<file path="src/rtl/seq_divider.sv">
// Multi-cycle radix-2 restoring integer divider (div/divu/rem/remu) with
// valid/ready handshakes on request and result; one quotient bit per clock.
module seq_divider #(
  parameter int XLEN  = 64,
  parameter int CNT_W = 7
) (
  input  logic            clk,
  input  logic            rst,
  input  logic            in_valid,
  output logic            in_ready,
  input  logic [XLEN-1:0] A,
  input  logic [XLEN-1:0] B,
  input  logic [4:0]      opcode,
  output logic            out_valid,
  input  logic            out_ready,
  output logic [XLEN-1:0] Y,
  output logic            busy
);

  typedef enum logic [1:0] {
    IDLE = 2'd0,
    CALC = 2'd1,
    FIX  = 2'd2,
    DONE = 2'd3
  } state_t;

  localparam logic [XLEN-1:0]  MIN_NEG  = {1'b1, {(XLEN-1){1'b0}}};
  localparam logic [CNT_W-1:0] CNT_INIT = CNT_W'(XLEN);
  localparam logic [CNT_W-1:0] CNT_ONE  = CNT_W'(1);

  state_t           state_reg;
  logic [CNT_W-1:0] cnt_reg;
  logic [XLEN-1:0]  q_reg;
  logic [XLEN-1:0]  rem_reg;
  logic [XLEN-1:0]  divisor_reg;
  logic             op_rem_reg;
  logic             op_signed_reg;
  logic             sign_q_reg;
  logic             sign_r_reg;

  // Opcode decode: 100xy, x selects remainder, y selects unsigned.
  logic op_valid;
  logic op_is_rem;
  logic op_is_signed;
  assign op_valid     = (opcode[4:2] == 3'b100);
  assign op_is_rem    = opcode[1];
  assign op_is_signed = ~opcode[0];

  logic [XLEN-1:0] a_abs;
  logic [XLEN-1:0] b_abs;
  assign a_abs = (op_is_signed && A[XLEN-1]) ? -A : A;
  assign b_abs = (op_is_signed && B[XLEN-1]) ? -B : B;

  // Cases resolved without iterating: illegal opcode, divide by zero, signed overflow.
  logic            div_by_zero;
  logic            overflow;
  logic            take_fast;
  logic [XLEN-1:0] fast_y;
  assign div_by_zero = (B == '0);
  assign overflow    = op_is_signed && (A == MIN_NEG) && (B == '1);
  assign take_fast   = !op_valid || div_by_zero || overflow;

  always_comb begin
    fast_y = '0;
    if (!op_valid) begin
      fast_y = '0;
    end else if (div_by_zero) begin
      fast_y = op_is_rem ? A : '1;
    end else if (overflow) begin
      fast_y = op_is_rem ? '0 : A;
    end
  end

  // One restoring step; the shifted partial remainder needs one extra bit.
  logic [XLEN:0]   rem_shift;
  logic            rem_ge;
  logic [XLEN-1:0] step_rem;
  assign rem_shift = {rem_reg, q_reg[XLEN-1]};
  assign rem_ge    = (rem_shift >= {1'b0, divisor_reg});
  assign step_rem  = rem_ge ? XLEN'(rem_shift - {1'b0, divisor_reg})
                            : rem_shift[XLEN-1:0];

  logic [XLEN-1:0] q_final;
  logic [XLEN-1:0] r_final;
  assign q_final = (op_signed_reg && sign_q_reg) ? -q_reg : q_reg;
  assign r_final = (op_signed_reg && sign_r_reg) ? -rem_reg : rem_reg;

  always_ff @(posedge clk or posedge rst) begin
    if (rst) begin
      state_reg     <= IDLE;
      cnt_reg       <= '0;
      q_reg         <= '0;
      rem_reg       <= '0;
      divisor_reg   <= '0;
      op_rem_reg    <= 1'b0;
      op_signed_reg <= 1'b0;
      sign_q_reg    <= 1'b0;
      sign_r_reg    <= 1'b0;
      Y             <= '0;
      out_valid     <= 1'b0;
      in_ready      <= 1'b1;
      busy          <= 1'b0;
    end else begin
      case (state_reg)
        IDLE: begin
          if (in_valid) begin
            op_rem_reg    <= op_is_rem;
            op_signed_reg <= op_is_signed;
            sign_q_reg    <= A[XLEN-1] ^ B[XLEN-1];
            sign_r_reg    <= A[XLEN-1];
            q_reg         <= a_abs;
            divisor_reg   <= b_abs;
            rem_reg       <= '0;
            cnt_reg       <= CNT_INIT;
            in_ready      <= 1'b0;
            busy          <= 1'b1;
            if (take_fast) begin
              Y         <= fast_y;
              out_valid <= 1'b1;
              state_reg <= DONE;
            end else begin
              state_reg <= CALC;
            end
          end
        end
        CALC: begin
          q_reg   <= {q_reg[XLEN-2:0], rem_ge};
          rem_reg <= step_rem;
          cnt_reg <= cnt_reg - CNT_ONE;
          if (cnt_reg == CNT_ONE) begin
            state_reg <= FIX;
          end
        end
        FIX: begin
          Y         <= op_rem_reg ? r_final : q_final;
          out_valid <= 1'b1;
          state_reg <= DONE;
        end
        DONE: begin
          // Returning to IDLE first guarantees a gap cycle before the next accept.
          if (out_ready) begin
            out_valid <= 1'b0;
            in_ready  <= 1'b1;
            busy      <= 1'b0;
            state_reg <= IDLE;
          end
        end
        default: begin
          state_reg <= IDLE;
        end
      endcase
    end
  end

endmodule

</file>
<file path="config.mk">
export PLATFORM = ihp-sg13g2
export DESIGN_NAME = seq_divider
export DESIGN_NICKNAME = d
export VERILOG_FILES = /design/src/rtl/seq_divider.sv
export SDC_FILE = /design/constraint.sdc
export NUM_CORES = 1
export LEC_CHECK = 0
export BUFFER_PORTS_ARGS = -buffer_cell sg13g2_buf_2
export CAP_MARGIN = 40
export CORE_ASPECT_RATIO = 1.2
export CORE_MARGIN = 18
export CORE_UTILIZATION = 60
export CTS_BUF_LIST = sg13g2_buf_16
export DETAILED_ROUTE_END_ITERATION = 8
export GPL_TIMING_DRIVEN = 0
export PLACE_DENSITY = 0.88
export SKIP_LAST_GASP = 1
export SYNTH_ARGS = -nofsm -noshare
export SYNTH_HDL_FRONTEND = slang
export SYNTH_SLANG_ARGS = --single-unit
</file>
<file path="constraint.sdc">
create_clock -name clk -period 12.9 [get_ports clk]
set_clock_uncertainty 0.2 [all_clocks]
set_input_delay 1.29 -clock clk [delete_from_list [all_inputs] [get_ports clk]]
set_output_delay 1.29 -clock clk [all_outputs]
set_load 0.02 [all_outputs]
</file>
==> results of run 1 <==
[per-layer routing]
metal	up-vias	part of all wire [%]	GRT usage (%)	wire length, um
Metal1	11810	-	-	-
Metal2	11230	44	37.00	49190
Metal3	1592	42	23.19	47020
Metal4	50	15	4.295	16450
Metal5	-	0.21	0	241
[per-stage QoR]
stage               cell area (um2)  setup WS (ps)  cells
floorplan                     42800           6610   3214
detailed placement            45800           7442   3590
CTS                           48020           7717   3639
finish                        48030           7604   3640
global route                  48030           7436   3640
global placement              44140           4651   3361
[final timing paths]
kind	end	slack, ps	depth (start not counted)
setup / recovery	Y[2]$_DFFE_PP0P_	7600	25
hold / removal	Y[16]$_DFFE_PP0P_	100	2
setup reg to reg	rem_reg[34]$_DFFE_PP0P_	8470	23
hold reg to reg	Y[16]$_DFFE_PP0P_	100	2
max in group asynchronous	Y[49]$_DFFE_PP0P_	10140	7
min in group asynchronous	q_reg[60]$_DFFE_PP0P_	1520	4
[area by class of cell]
cell class	count	share of cell area (%)
multi-input combinational	2359	51.12
sequential	272	27.74
buffer	442	8.655
timing repair buffer	377	6.252
clock buffer	49	4.628
inverter	141	1.598
[placed cells by master (no fill, tap or decap), types with 10 or more instances in the layout]
master,count
buf_1,535
o21ai_1,333
nand2_1,292
nor2_1,290
dfrbpq_1,272
xnor2_1,269
a21oi_1,233
buf_2,211
inv_1,141
nand2b_1,130
xor2_1,119
a22oi_1,119
nor3_1,80
nor2b_1,75
nor4_2,64
a221oi_1,52
buf_16,50
nand3_1,46
buf_4,42
nand4_1,39
nor4_1,36
and2_1,35
buf_8,30
or4_1,22
a21o_1,19
or3_1,16
or2_1,16
mux2_1,16
and4_1,14
nand3b_1,14
and3_1,10
[kinds of logic (layout without fill, tap and decap cells)]
group           Yosys count  after routing
buf+inv                 583           1009
mux                      16             16
flops                   272            272
xor+xnor                388            388
compound gates          759            759
simple gates           1196           1196
[power by group through the flow]
stage	clock (uW)	sequential, uW	combinational [uW]
after floorplan	0	1880	2340
after global placement	0	1850	3010
after detailed placement	0	1830	3230
after CTS	823	1820	3270
after global routing	854	1840	3610
final	830	1820	3340
[worst max-delay path: stages]
cell      delay (ps)
buf_8             70
nor4_2           190
nand4_1          240
nor4_2           220
and4_1           210
buf_4            100
nand3_1           60
buf_2            110
nand2b_2         120
buf_8             90
or4_1            220
buf_4            100
nor4_2           150
nor2b_2          240
a21oi_2          100
nand2_1          100
a21oi_2           80
nor2_2            70
buf_8             90
buf_1            350
buf_8            180
buf_1            300
buf_8            160
buf_1            230
a21oi_1          120
==> impl_metrics.yaml, run 1 <==
status:
  status: "completed"
floorplan:
  n_tap_cell: 0
  fp-row-count: 77
  die_x_um: 279.8
  dieArea_mm2: 0.09194
  io_pins: 204
  core_area_mm2: 0.07083
  start_util_pct: 60.43
  die_y_um: 328.6
sta:
  slew_headroom_pct: 82.62
  finalSetupTns_ps: 0
  finalMaxSlewViolations: 0
  grt_setup_unrepaired: "false"
  finalSetupViolCount: 0
  finalCritPeriodShare_pct: 41.06
  tightest_slew_ps: 435.7
  drv_fanout: 0
  timing.hold.ws_ps: 99.86
  hold_viol: 0
  max_freq_ghz: 0.1888
  min_period_ps: 5296
pwr:
  power_uw: 5988
  clockPowerShare_pct: 13.9
  seq_power_share_pct: 30.4
  power.internal_uw: 3627
  vdd_ir_drop_max_mv: 3.904
  p_leak_uw: 1.751
  switchingPower_uw: 2360
  comb_power_share_pct: 55.7
  p_sw_share_pct: 39.41
  powerDensity_mw_per_mm2: 124.7
logic_synthesis:
  netlist_area_mm2: 0.04280
  yosys.area_share.simple_pct: 26.08
  synth_mux_area_share_pct: 0.6783
  synth_top_area_share_pct: 31.13
  ys_types: 37
  synth_compound_area_share_pct: 17.44
  synth_xor_xnor_area_share_pct: 13.16
  synthTopCellsByCount: "333 x o21ai_1, 305 x buf_1, 292 x nand2_1"
  syn_nets: 3351
  syn-instance-count: 3214
  yosysWarnings: 1
  post-synth-top-count-cell: "o21ai_1"
  synth_comb_area_leader: "simple AND/OR/NAND/NOR gates"
  ys_ff_latch: 272
  synth_area_leaders: "dfrbpq_1 31%, xnor2_1 9.1%, o21ai_1 7.1%"
  avgSynthCellArea_um2: 13.32
  synth-main-ff-cell: "dfrbpq_1"
  synth_top_cell_by_area: "dfrbpq_1"
  ys_seq_area_share_pct: 31.13
layout:
  fill_cells: 3407
  multi_input_area_mm2: 0.02455
  diodes: 0
  final_util_pct: 67.81
  drive_gt1_share_pct: 11.46
  syn_to_final_growth_pct: 12.21
  register_area_mm2: 0.01333
  fin_nets: 3773
critical_path:
  r2r_start: "rem_reg[19]$_DFFE_PP0P_"
  worst_setup_path_end_kind: "register"
  crit_type: "in -> reg"
  startpoint: "B[0]"
  cp.arrival_ps: 5230
  cp_max_fo: 8
  cp_data_required_time_ps: 12840
  cp-start-kind: "input pin"
grt:
  grt_pass1_wl_mm: 167.0
  antenna_found_initial: 0
  globalRoute.totalOverflow: 0
  grt_pass1_vias: 23200
  grt_use_total_pct: 15.69
  grt_max_degree: 11
cts:
  numClockSinks: 272
  ctsResizeCount: 0
  cts_setup_buffers: 0
  clk_pin_slew_ps: 20
  cts_buffers: 43
  cts_tree: "done"
  clock_latency_ps: 270
  ctsHoldBuffers: 0
  clockBufferDepth: 3
  cts_root_buf: "buf_16"
  cts-htree-levels: 3
route:
  antenna_left: 0
  drt-initial-drc-count: 2104
  drt_pass1_iterations: 5
  drcViolationCount: 0
  via_per_inst: 6.783
  drt_wl_total_mm: 112.9
  num_vias: 24690
  drt-wirelength-per-cell_um: 31.01
place:
  numPortBuffers: 147
  dp_hpwl_mm: 91.51
  place_congestion: 0.5556
worst_hold_path:
  hold_path.class: "reg -> reg"
  hold_start: "Y[16]$_DFFE_PP0P_"
job:
  maxCapViolCount: 0
Note: power is estimated with default switching activity, not from simulation.
==> run 2: changes to the inputs <==
Settings changed: ABC_AREA from default to 1.
Clock period 12.9 ns to 5.25 ns, I/O delays scaled along.
==> run 2 against run 1 <==
  * Setup slack worse by 7600 ps
  * Critical path depth rose by 18
  * Critical endpoint is now Y[10]$_DFFE_PP0P_
  * Global-route usage down 0.33 points
  * Largest cell class unchanged
  * Wire length is 8.0% lower
  * The run now ends with negative setup slack unresolved
  * Sequential share of layout area up 1.5 points
  * Combinational power up 67%
  * Via count decreased by 2.3%
  * Worst hold slack worse by 13 ps
==> impl_metrics.yaml, run 2 <==
layout:
  layout_common_cells: "476 x o21ai_1, 439 x a21oi_1, 421 x nand2_1"
  layout_commonest_cell: "o21ai_1"
  drive_gt1_share_pct: 11.42
  syn_to_final_growth_pct: 13.77
  diodes: 0
  final_cell_count_no_fill: 3764
  fin_nets: 3897
logic_synthesis:
  synth-main-ff-cell: "dfrbpq_1"
  synth_top_cell_by_area: "dfrbpq_1"
  post-synth-top-count-cell: "o21ai_1"
  ys_types: 35
  synth_area_leaders: "dfrbpq_1 33%, o21ai_1 11%, a21oi_1 10%"
  ys_seq_area_share_pct: 33.30
  netlist_area_mm2: 0.04001
  syn-instance-count: 3321
  yosysWarnings: 1
  avgSynthCellArea_um2: 12.05
  syn_nets: 3458
  synthTopCellsByCount: "476 x o21ai_1, 440 x a21oi_1, 424 x nand2_1"
  synth_top_area_share_pct: 33.30
  ys_ff_latch: 272
sta:
  setup_ws_ps: -15.67
  drv_fanout: 0
  grt_setup_unrepaired: "true"
  hold_viol: 0
  max_freq_ghz: 0.1899
  min_period_ps: 5266
  slew_headroom_pct: 84.68
  tightest_slew_ps: 384.1
  finalSetupViolCount: 8
  finalCritPeriodShare_pct: 100.3
  finalMaxSlewViolations: 0
pwr:
  p_leak_uw: 1.543
  vdd_ir_drop_max_mv: 12.40
  powerDensity_mw_per_mm2: 263.7
place:
  place_congestion: 0.5498
  dpl.cell_count: 3700
  numPortBuffers: 183
  dp_hpwl_mm: 84.01
  pre_cts_slack_ps: -711.0
critical_path:
  cp-start-kind: "input pin"
  crit_type: "in -> reg"
  cp_data_required_time_ps: 5200
  crit_slowest_cell: "nor4_2"
  cp_max_fo: 8
  startpoint: "B[0]"
  cpPeakStageDelay_ps: 210
  worst_setup_path_end_kind: "register"
  crit_path_frequent_cell: "nor2_2"
  cp.arrival_ps: 5220
  r2r_start: "q_reg[1]$_DFFE_PP0P_"
route:
  drt_wl_total_mm: 103.9
  antenna_left: 0
  routed-wl-metal4_mm: 12.63
  drt_pass1_iterations: 5
  metal2Wirelength_mm: 46.86
  num_vias: 24130
  via_per_inst: 6.411
  highest_layer: "Metal5"
  drt-initial-drc-count: 2288
  wl_metal3_mm: 44.23
  drcViolationCount: 0
  drt-wirelength-per-cell_um: 27.60
worst_hold_path:
  hold_path.class: "reg -> reg"
  hold_start: "Y[52]$_DFFE_PP0P_"
grt:
  grt_use_total_pct: 15.36
  grt_max_degree: 9
  grt_pass1_vias: 22600
  antenna_found_initial: 0
  globalRoute.totalOverflow: 0
  grt_pass1_wl_mm: 155.8
cts:
  clk_pin_slew_ps: 30
  numClockSinks: 272
  cts_buffers: 43
  clock_latency_ps: 290
  cts_root_buf: "buf_16"
  cts-htree-levels: 3
  cts_tree: "done"
  clockBufferDepth: 3
status:
  status: "finished, violations left"
  violations: "negative setup slack"
job:
  maxCapViolCount: 0
floorplan:
  die_x_um: 271.7
  die_y_um: 318.9
  dieArea_mm2: 0.08665
  start_util_pct: 60.81
  fp-row-count: 74
  io_pins: 204
  core_area_mm2: 0.06579
  n_tap_cell: 0
-- run 2: cell types whose count changed after synthesis, sizes merged, moves of 107 or more --
cell	change
xnor2	-107
nor2	+136
a21oi	+209
buf	-208
nand2	+163
a22oi	-109
inv	+255
o21ai	+143
-- run 2: final cells by class --
type / count / area, um2
clock buffer: 49 / 2223
inverter: 396 / 2205
multi-input combinational: 2419 / 22260
sequential: 272 / 13330
timing repair buffer: 394 / 3231
buffer: 234 / 2277
fill: 3292 / 20270
-- run 2: per-stage QoR --
step / cell area (um2) / util [%] / TNS [ps] / hold slack [ps] / total power [uW]
detailed placement: 43090 / 65.50 / -31150 / 85.04 / 9796
finish: 45520 / 69.19 / -76.72 / 87.32 / 12000
floorplan: 40010 / - / 0 / 67.65 / 8133
global placement: 41670 / 63.34 / 0 / 81.96 / 9416
CTS: 45360 / 68.94 / 0 / 90.17 / 11870
global route: 45520 / 69.19 / -15000 / 97.05 / 12700
-- run 2: power by group --
part / internal, uW / switching, uW
sequential: 4070 / 323
clock: 1360 / 666
combinational: 1940 / 3640
-- run 2: final timing paths --
kind                                          endpoint  slack, ps  cells after the start
hold reg to reg                      Y[52]$_DFFE_PP0P_         90                      2
setup reg to reg                     Y[63]$_DFFE_PP0P_        500                     45
hold / removal                       Y[52]$_DFFE_PP0P_         90                      2
max in group asynchronous            Y[21]$_DFFE_PP0P_       3450                      6
min in group asynchronous  divisor_reg[46]$_DFFE_PP0P_        720                      4
setup / recovery                     Y[10]$_DFFE_PP0P_        -20                     43
-- run 2: timing repair --
item,CTS,global route
hold buffers,0,0
setup buffers,1,14
setup endpoints to repair,50,65
pin swaps,3,10
gates resized for setup,11,15
-- run 2: per-layer routing --
layer	vias up	global-route usage, %
Metal5	-	0.03603
Metal4	29	2.578
Metal3	1386	23.61
Metal2	10810	36.64
Metal1	11910	-
-- run 2: critical path, delay by kind of cell --
| family | cells | cell delay, ps |
|---|---|---|
| simple gates | 31 | 3530 |
| compound gates | 2 | 180 |
| buf+inv | 10 | 970 |
-- run 2: logic make-up after synthesis --
kind of cell	share of synthesized area (%)
DFF	33.30
xor gates and xnor gates	6.857
AOI/OAI and AO/OA	21.69
and+or+nand+nor	26.96
buffers and inverters	11.20
==> run 3: changes to the inputs <==
Settings changed: RECOVER_POWER from default to 25.
==> run 3 against run 2 <==
  * The flow now finishes without violations
  * Via count rose by 0.30%
  * Non-clock buffer count did not move
  * Register-to-register slack barely moved
  * Design area fell by 0.17%
  * Clock power barely moved
  * Sequential power barely moved
  * Final cell count did not move
  * Combinational power barely moved
  * Sequential share of layout area barely moved
  * Total power fell by 0.25%
  * Setup slack improved by 24 ps
  * Highest routed layer unchanged
==> impl_metrics.yaml, run 3 (synthesis results as in run 2) <==
floorplan:
  die_x_um: 271.7
  io_pins: 204
  die_y_um: 318.9
  fp-row-count: 74
  n_tap_cell: 0
  dieArea_mm2: 0.08665
  start_util_pct: 60.81
  core_area_mm2: 0.06579
critical_path:
  cp.arrival_ps: 5180
  worst_setup_path_end_kind: "register"
  cp_data_required_time_ps: 5190
  cpPeakStageDelay_ps: 230
  crit_family: "simple AND/OR/NAND/NOR gates"
  startpoint: "B[0]"
  r2r_start: "q_reg[1]$_DFFE_PP0P_"
  cp_num_buf_inv: 8
  crit_slowest_cell: "buf_1"
  cp_max_fo: 8
  cp-start-kind: "input pin"
  crit_path_frequent_cell: "nor2_2"
  crit_type: "in -> reg"
pwr:
  vdd_ir_drop_max_mv: 12.32
  powerDensity_mw_per_mm2: 263.5
  p_leak_uw: 1.544
place:
  place_area_mm2: 0.04309
  dp_hpwl_mm: 84.01
  numPortBuffers: 183
  pre_cts_slack_ps: -711.0
  place_congestion: 0.5498
route:
  via_per_inst: 6.430
  drcViolationCount: 0
  num_vias: 24200
  antenna_left: 0
  drt-wirelength-per-cell_um: 27.57
  drt_pass1_iterations: 5
  drt_wl_total_mm: 103.8
  drt-initial-drc-count: 2203
grt:
  grt_use_total_pct: 15.36
  globalRoute.totalOverflow: 0
  antenna_found_initial: 0
  grt_pass1_wl_mm: 155.8
  grt_max_degree: 9
  grt_pass1_vias: 22600
cts:
  clock_latency_ps: 280
  numClockSinks: 272
  cts_root_buf: "buf_16"
  clockBufferDepth: 3
  cts_buffers: 43
  clk_pin_slew_ps: 20
  cts_tree: "done"
  cts-htree-levels: 3
sta:
  tightest_slew_ps: 367.5
  min_period_ps: 5241
  hold_viol: 0
  finalMaxSlewViolations: 0
  drv_fanout: 0
  max_freq_ghz: 0.1908
  setup_ws_ps: 8.762
  finalSetupViolCount: 0
  grt_setup_unrepaired: "true"
  slew_headroom_pct: 85.34
  finalCritPeriodShare_pct: 99.83
worst_hold_path:
  hold_start: "Y[52]$_DFFE_PP0P_"
  hold_path.class: "reg -> reg"
layout:
  final_util_pct: 69.07
  diodes: 0
  layout_common_cells: "476 x o21ai_1, 439 x a21oi_1, 421 x nand2_1"
  fill_cells: 3307
  fin_nets: 3897
  design_area_mm2: 0.04544
  drive_gt1_share_pct: 10.31
  syn_to_final_growth_pct: 13.58
  multi_input_area_mm2: 0.02226
  layout_commonest_cell: "o21ai_1"
  register_area_mm2: 0.01333
job:
  maxCapViolCount: 0
status:
  status: "completed"
==> run 3: cell types whose count changed in the layout (fill, tap and decap cells not counted) <==
cell | previous run | this run
buf_1 | 376 | 417
buf_2 | 208 | 167
inv_2 | 12 | 11
inv_1 | 379 | 380
==> run 3: metal layers <==
layer	track usage, %	wire length (um)	vias to the layer above
Metal5	0.03603	312	-
Metal4	2.578	12340	49
Metal3	23.61	43930	1375
Metal2	36.64	47200	10860
Metal1	-	-	11920
==> run 3: final cells by class <==
class                           instances  area share, %
Multi-Input combinational cell       2419          48.98
Sequential cell                       272          29.32
Timing Repair Buffer                  394          6.948
Buffer                                234          5.011
Clock buffer                           49          4.891
Inverter                              396          4.847
==> run 3: worst register-to-register path: cells and delay by family (launching register included) <==
family / cells / stage delay [ps]
buf+inv: 3 / 170
flops: 1 / 190
simple gates: 40 / 3930
compound gates: 2 / 160
==> run 3: path summary, 6_finish.rpt <==
kind	end	slack, ps	cells after the start
max	Y[6]$_DFFE_PP0P_	9	41
min in group asynchronous	divisor_reg[46]$_DFFE_PP0P_	810	4
max reg2reg	Y[63]$_DFFE_PP0P_	490	45
min	Y[52]$_DFFE_PP0P_	90	2
max in group asynchronous	Y[19]$_DFFE_PP0P_	3340	6
min reg2reg	Y[52]$_DFFE_PP0P_	90	2
==> run 3: where the power goes <==
part / internal [uW] / switching, uW
sequential: 4070 / 321
combinational: 1910 / 3640
clock: 1360 / 665
==> run 3: metrics by stage <==
stage / cells / hold WS, ps / TNS (ps) / total power, uW
floorplan: 3321 / 67.65 / 0 / 8133
global placement: 3504 / 81.96 / 0 / 9416
detailed placement: 3700 / 85.04 / -31150 / 9796
CTS: 3750 / 90.17 / 0 / 11870
global route: 3764 / 97.05 / -15000 / 12660
finish: 3764 / 87.48 / 0 / 11970
==> run 3: what timing repair did <==
| action | 4_1_cts | 5_1_grt |
|---|---|---|
| endpoints found under the setup margin | 50 | 65 |
| setup buffers | 1 | 14 |
| gates resized for setup | 11 | 15 |
| hold buffers | 0 | 0 |
| pin swaps | 3 | 10 |
| hold endpoints to repair | 0 | 0 |
